File: config.mk
export PLATFORM = asap7
export DESIGN_NAME = fixed_point_addsub_arbiter
export DESIGN_NICKNAME = d
export VERILOG_FILES = /design/src/rtl/fixed_point_addsub_arbiter.sv
export SDC_FILE = /design/constraint.sdc
export NUM_CORES = 1
export LEC_CHECK = 0
export ABC_CLOCK_PERIOD_IN_PS = 3240
export BUFFER_PORTS_ARGS = -buffer_cell BUFx2_ASAP7_75t_R
export CAP_MARGIN = 15
export CELL_PAD_IN_SITES_DETAIL_PLACEMENT = 0
export CELL_PAD_IN_SITES_GLOBAL_PLACEMENT = 1
export CORE_ASPECT_RATIO = 2
export CORE_MARGIN = 1.5
export CORE_UTILIZATION = 35
export CORNER = WC
export CTS_CLUSTER_SIZE = 28
export DETAILED_ROUTE_END_ITERATION = 7
export PLACE_DENSITY_LB_ADDON = 0.2
export SLEW_MARGIN = 20
export SYNTH_ARGS = -nofsm -noshare
export SYNTH_HDL_FRONTEND = slang
export SYNTH_HIERARCHICAL = 1
export SYNTH_MINIMUM_KEEP_SIZE = 0
export SYNTH_SLANG_ARGS = --single-unit
File: constraint.sdc
# times in ps, capacitances in fF
create_clock -name clk -period 3240 [get_ports clk]
set_clock_uncertainty 5 [all_clocks]
set_input_delay 162 -clock clk [delete_from_list [all_inputs] [get_ports clk]]
set_output_delay 162 -clock clk [all_outputs]
set_load 2 [all_outputs]
File: src/rtl/fixed_point_addsub_arbiter.sv
// Round-robin shared fixed-point add/subtract unit with a one-entry registered result.
// Optional macro FIXED_POINT_ARB_OVERFLOW_EN adds the registered signed-overflow flag rsp_ovf.

module fixed_point_adder #(
  parameter int N     = 32,
  parameter     MODEL = "Structural",
  parameter     TOP   = "RippleCarryAdd"
) (
  input  logic [N-1:0] a,
  input  logic [N-1:0] b,
  input  logic         ci,
  output logic [N-1:0] c,
  output logic         co
);
  generate
    if (MODEL == "Structural" && TOP == "RippleCarryAdd") begin : g_ripple
      logic [N:0] carry;
      assign carry[0] = ci;
      for (genvar i = 0; i < N; i++) begin : g_bit
        assign c[i]       = a[i] ^ b[i] ^ carry[i];
        assign carry[i+1] = (a[i] & b[i]) | (carry[i] & (a[i] ^ b[i]));
      end
      assign co = carry[N];
    end else begin : g_behavioural
      assign {co, c} = {1'b0, a} + {1'b0, b} + {{N{1'b0}}, ci};
    end
  endgenerate
endmodule

module fixed_point_addsub_arbiter #(
  parameter int N     = 32,
  parameter int R     = 4,
  parameter     MODEL = "Structural",
  parameter     TOP   = "RippleCarryAdd",
  localparam int IDW  = $clog2(R)
) (
  input  logic           clk,
  input  logic           rst,
  input  logic [R-1:0]   req_valid,
  output logic [R-1:0]   req_ready,
  input  logic [R-1:0]   req_subtract,
  input  logic [R*N-1:0] req_a,
  input  logic [R*N-1:0] req_b,
  output logic           rsp_valid,
  input  logic           rsp_ready,
  output logic [IDW-1:0] rsp_id,
  output logic [N-1:0]   rsp_c,
  output logic           rsp_co
`ifdef FIXED_POINT_ARB_OVERFLOW_EN
  ,
  output logic           rsp_ovf
`endif
);
  // Handshake: a transfer happens on a rising edge where valid && ready on the same side;
  // requesters hold valid and operands until ready, and ready never depends on a future cycle.

  typedef enum logic {EMPTY, FULL} state_t;

  // Output register occupancy; kept as a named register so checkers can observe it.
  state_t         state;
  logic [IDW-1:0] rr_ptr;

  logic [N-1:0]   a_arr [R];
  logic [N-1:0]   b_arr [R];

  generate
    for (genvar i = 0; i < R; i++) begin : g_unpack
      assign a_arr[i] = req_a[i*N +: N];
      assign b_arr[i] = req_b[i*N +: N];
    end
  endgenerate

  logic           can_accept;
  logic           any_valid;
  logic           accept;
  logic [IDW-1:0] grant;
  logic [IDW-1:0] ptr_next;
  logic [IDW:0]   cand;

  assign can_accept = (state == EMPTY) || rsp_ready;

  // First pending requester at or after rr_ptr, wrapping modulo R.
  always_comb begin
    any_valid = 1'b0;
    grant     = '0;
    cand      = '0;
    for (int k = 0; k < R; k++) begin
      cand = {1'b0, rr_ptr} + (IDW+1)'(k);
      if (cand >= (IDW+1)'(R)) cand = cand - (IDW+1)'(R);
      if (!any_valid && req_valid[cand[IDW-1:0]]) begin
        any_valid = 1'b1;
        grant     = cand[IDW-1:0];
      end
    end
  end

  assign accept   = !rst && can_accept && any_valid;
  assign ptr_next = (grant == IDW'(R-1)) ? '0 : grant + IDW'(1);

  always_comb begin
    req_ready = '0;
    for (int i = 0; i < R; i++) begin
      req_ready[i] = accept && (grant == IDW'(i));
    end
  end

  logic [N-1:0] op_a;
  logic [N-1:0] op_b;
  logic         op_sub;
  logic [N-1:0] sum_c;
  logic         sum_co;

  assign op_a   = a_arr[grant];
  assign op_sub = req_subtract[grant];
  // Subtract is a + ~b + 1: invert b and feed the op bit as carry-in.
  assign op_b   = op_sub ? ~b_arr[grant] : b_arr[grant];

  fixed_point_adder #(
    .N     (N),
    .MODEL (MODEL),
    .TOP   (TOP)
  ) u_adder (
    .a  (op_a),
    .b  (op_b),
    .ci (op_sub),
    .c  (sum_c),
    .co (sum_co)
  );

`ifdef FIXED_POINT_ARB_OVERFLOW_EN
  logic sum_ovf;
  assign sum_ovf = (op_a[N-1] == op_b[N-1]) && (sum_c[N-1] != op_a[N-1]);
`endif

  assign rsp_valid = (state == FULL);

  always_ff @(posedge clk) begin
    if (rst) begin
      state   <= EMPTY;
      rr_ptr  <= '0;
      rsp_id  <= '0;
      rsp_c   <= '0;
      rsp_co  <= 1'b0;
`ifdef FIXED_POINT_ARB_OVERFLOW_EN
      rsp_ovf <= 1'b0;
`endif
    end else if (accept) begin
      state   <= FULL;
      rr_ptr  <= ptr_next;
      rsp_id  <= grant;
      rsp_c   <= sum_c;
      rsp_co  <= sum_co;
`ifdef FIXED_POINT_ARB_OVERFLOW_EN
      rsp_ovf <= sum_ovf;
`endif
    end else if (state == FULL && rsp_ready) begin
      state <= EMPTY;
    end
  end
endmodule

==> flow_summary.json <==
{
  "status": "completed",
  "hold_violations": 0,
  "dp.cells": 1172,
  "fin_nets": 1322,
  "fmax_mhz": 353,
  "fin_worst_hold_slack_ps": 110,
  "cts_setup_buffers": 0,
  "synth_area_leaders": "AND3x1 15%, DFFHQNx1 14%, AND2x2 11%",
  "holdBufCountCts": 0,
  "ys_ff_latch": 38,
  "cts.sinks": 38,
  "finalSetupViolCount": 0,
  "yosysSeqAreaShare": 0.140,
  "rsz0062_at_grt": "no",
  "r2r_start": "rr_ptr[1]$_SDFFE_PP0P_",
  "grt_pass1_wl_um": 3880,
  "die_h_um": 24.3,
  "startpoint_type": "flop",
  "worst_r2r_endpoint": "rsp_c[31]$_SDFFE_PP0P_",
  "core-area_um2": 223,
  "hold_depth": 3,
  "grt.busiest_layer": "M2",
  "hp-start": "rsp_c[5]$_SDFFE_PP0P_",
  "cts_inserted_buffers": 5,
  "yosysMostFrequentCell": "AND3x1",
  "io_buffer_count": 306,
  "slew_violations": 0,
  "cts_tree": "built",
  "slew_headroom": 0.294,
  "grt.m3_usage": 0.173,
  "critical_path_class": "reg2reg",
  "min_to": "rsp_c[5]$_SDFFE_PP0P_",
  "clock_path_buffers": 2,
  "synthArstFlopShare": 0,
  "initial_core_util": 0.355,
  "leakagePower_nw": 1140,
  "ioPinCount": 307,
  "vias": 7109,
  "cp_data_required_time_ps": 3296,
  "synthTopCellsByCount": "133 x AND3x1, 98 x AND2x2, 81 x INVx1, 72 x AO21x1, 71 x OR3x1",
  "route.detailed.drc": 0,
  "clkTransAtPathRegs_ps": 35,
  "crit_slowest_cell": "DFFHQNx1",
  "fin_setup_tns_ps": 0,
  "yosys.area.top_type": "AND3x1",
  "critPathMaxFanout": 76,
  "wirelength_um": 2640,
  "place_area_um2": 100,
  "cpPeakStageDelay_ps": 110,
  "drive_gt1_frac": 0.513,
  "dr.pass1.iters": 3,
  "worstPathArrival_ps": 2893,
  "dieArea_um2": 331,
  "post_cts_resized": 0,
  "drtIter0Drc": 167,
  "fin_crit_ps": 2837,
  "grt_overflow": 0,
  "rrSetupSlack_ps": 403,
  "max-cap-violations": 0,
  "worst_pin_slew_ps": 226,
  "cp-end-kind": "flop",
  "die_w_um": 13.6,
  "area_growth_syn_to_layout_pct": 27.4,
  "track_usage": 0.0936,
  "grt_pass1_vias": 7017,
  "power_density_nw_per_um2": 1650,
  "synth_top_area_frac": 0.147,
  "root_buffer": "BUFx4",
  "htree_levels": 2,
  "fin_area_um2": 101,
  "dp_hpwl_um": 2220,
  "gp_congestion": 0.545,
  "syn_inst": 769,
  "hold_class": "reg2reg",
  "grt_max_degree": 83,
  "ys.warnings.count": 33,
  "viasPerCell": 6.03,
  "post_drt_wl_per_cell_um": 2.24,
  "rows": 78,
  "grt_use_m2": 0.178,
  "synth_area_per_cell_um2": 0.103,
  "syn_area_um2": 79.2,
  "ir_drop_uv": 666,
  "syn_nets": 1068,
  "diodes": 0,
  "post-route-util": 0.453,
  "ant_nets": 0,
  "final_cell_count_no_fill": 1179,
  "ys_types": 24,
  "reg2reg_depth": 72,
  "synthFlopType": "DFFHQNx1",
  "period_share": 0.876,
  "worstSkewPairLatency_ps": 80,
  "grt_use_m4": 0.0537
}
[worst max-delay path by stage]
| stage | from | end | slack [ps] | cells after the start |
|---|---|---|---|---|
| 6_report | rr_ptr[1]$_SDFFE_PP0P_ | rsp_c[31]$_SDFFE_PP0P_ | 403 | 72 |
| 5_1_grt | rr_ptr[1]$_SDFFE_PP0P_ | rsp_c[31]$_SDFFE_PP0P_ | 298 | 72 |
| 3_3_place_gp | req_valid[0] | rsp_c[31]$_SDFFE_PP0P_ | 360 | 73 |
| 2_1_floorplan | req_valid[0] | rsp_c[31]$_SDFFE_PP0P_ | 595 | 74 |
| 4_1_cts | rr_ptr[1]$_SDFFE_PP0P_ | rsp_c[31]$_SDFFE_PP0P_ | 414 | 72 |
| 3_5_place_dp | req_valid[0] | rsp_c[31]$_SDFFE_PP0P_ | 343 | 73 |
[cells by family (layout without fill, tap and decap cells)]
group | Yosys count | in the layout | share of synthesized area
simple gates | 340 | 340 | 0.382
buf+inv | 214 | 468 | 0.189
compound gates | 112 | 112 | 0.134
flops | 38 | 38 | 0.140
xor+xnor | 33 | 33 | 0.0727
fa+ha+maj | 32 | 32 | 0.0825
[cell usage in the layout, fill, tap and decap left out, drive strengths merged]
cell / n
AND2: 98
AND3: 133
AND4: 1
AO21: 72
AO221: 1
AOI221: 1
BUF: 322
DFFHQN: 38
FA: 32
INV: 146
NAND2: 2
NOR2: 2
OA21: 34
OA211: 3
OAI21: 1
OR3: 71
OR4: 33
XNOR2: 33
[state kept, by name, summed over array words and instances (netlist names)]
signal	count
rsp_c	32
rsp_id	2
rr_ptr	2
rsp_valid	1
rsp_co	1
[stage by stage]
step	setup WS [ps]	power [W]
floorplan	595	0.000145
global placement	360	0.000162
detailed placement	343	0.000162
CTS	414	0.000169
global route	298	0.000175
finish	403	0.000166
[cell type report]
type                    count  area, um2
clock inverters             1     0.0729
repair buffers            316       23.2
multi-input cells         517       53.1
inverters                 145       8.21
well taps                 156       4.55
fillers                  1351        122
flip-flops and latches     38       11.1
clock buffers               6      0.627
[layer usage]
metal / wire length (um) / up-vias
M5: 268 / 0
M3: 1140 / 470
M7: 0 / -
M4: 349 / 140
M1: - / 2888
M6: 0 / 0
M2: 879 / 3611
[critical path: cells and delay by family, from the launching register on]
family	cells	cell delay (ps)
compound gates	3	167
xor+xnor	1	42
fa+ha+maj	32	1530
buf+inv	33	743
flops	1	110
simple gates	3	166
[report_power, final]
| group | total (W) | internal (W) | switching [W] |
|---|---|---|---|
| registers | 0.0000221 | 0.0000196 | 0.00000238 |
| clock network | 0.00000629 | 0.00000272 | 0.00000355 |
| logic | 0.000138 | 0.0000645 | 0.0000723 |
Power figures use the tool's default switching activity.
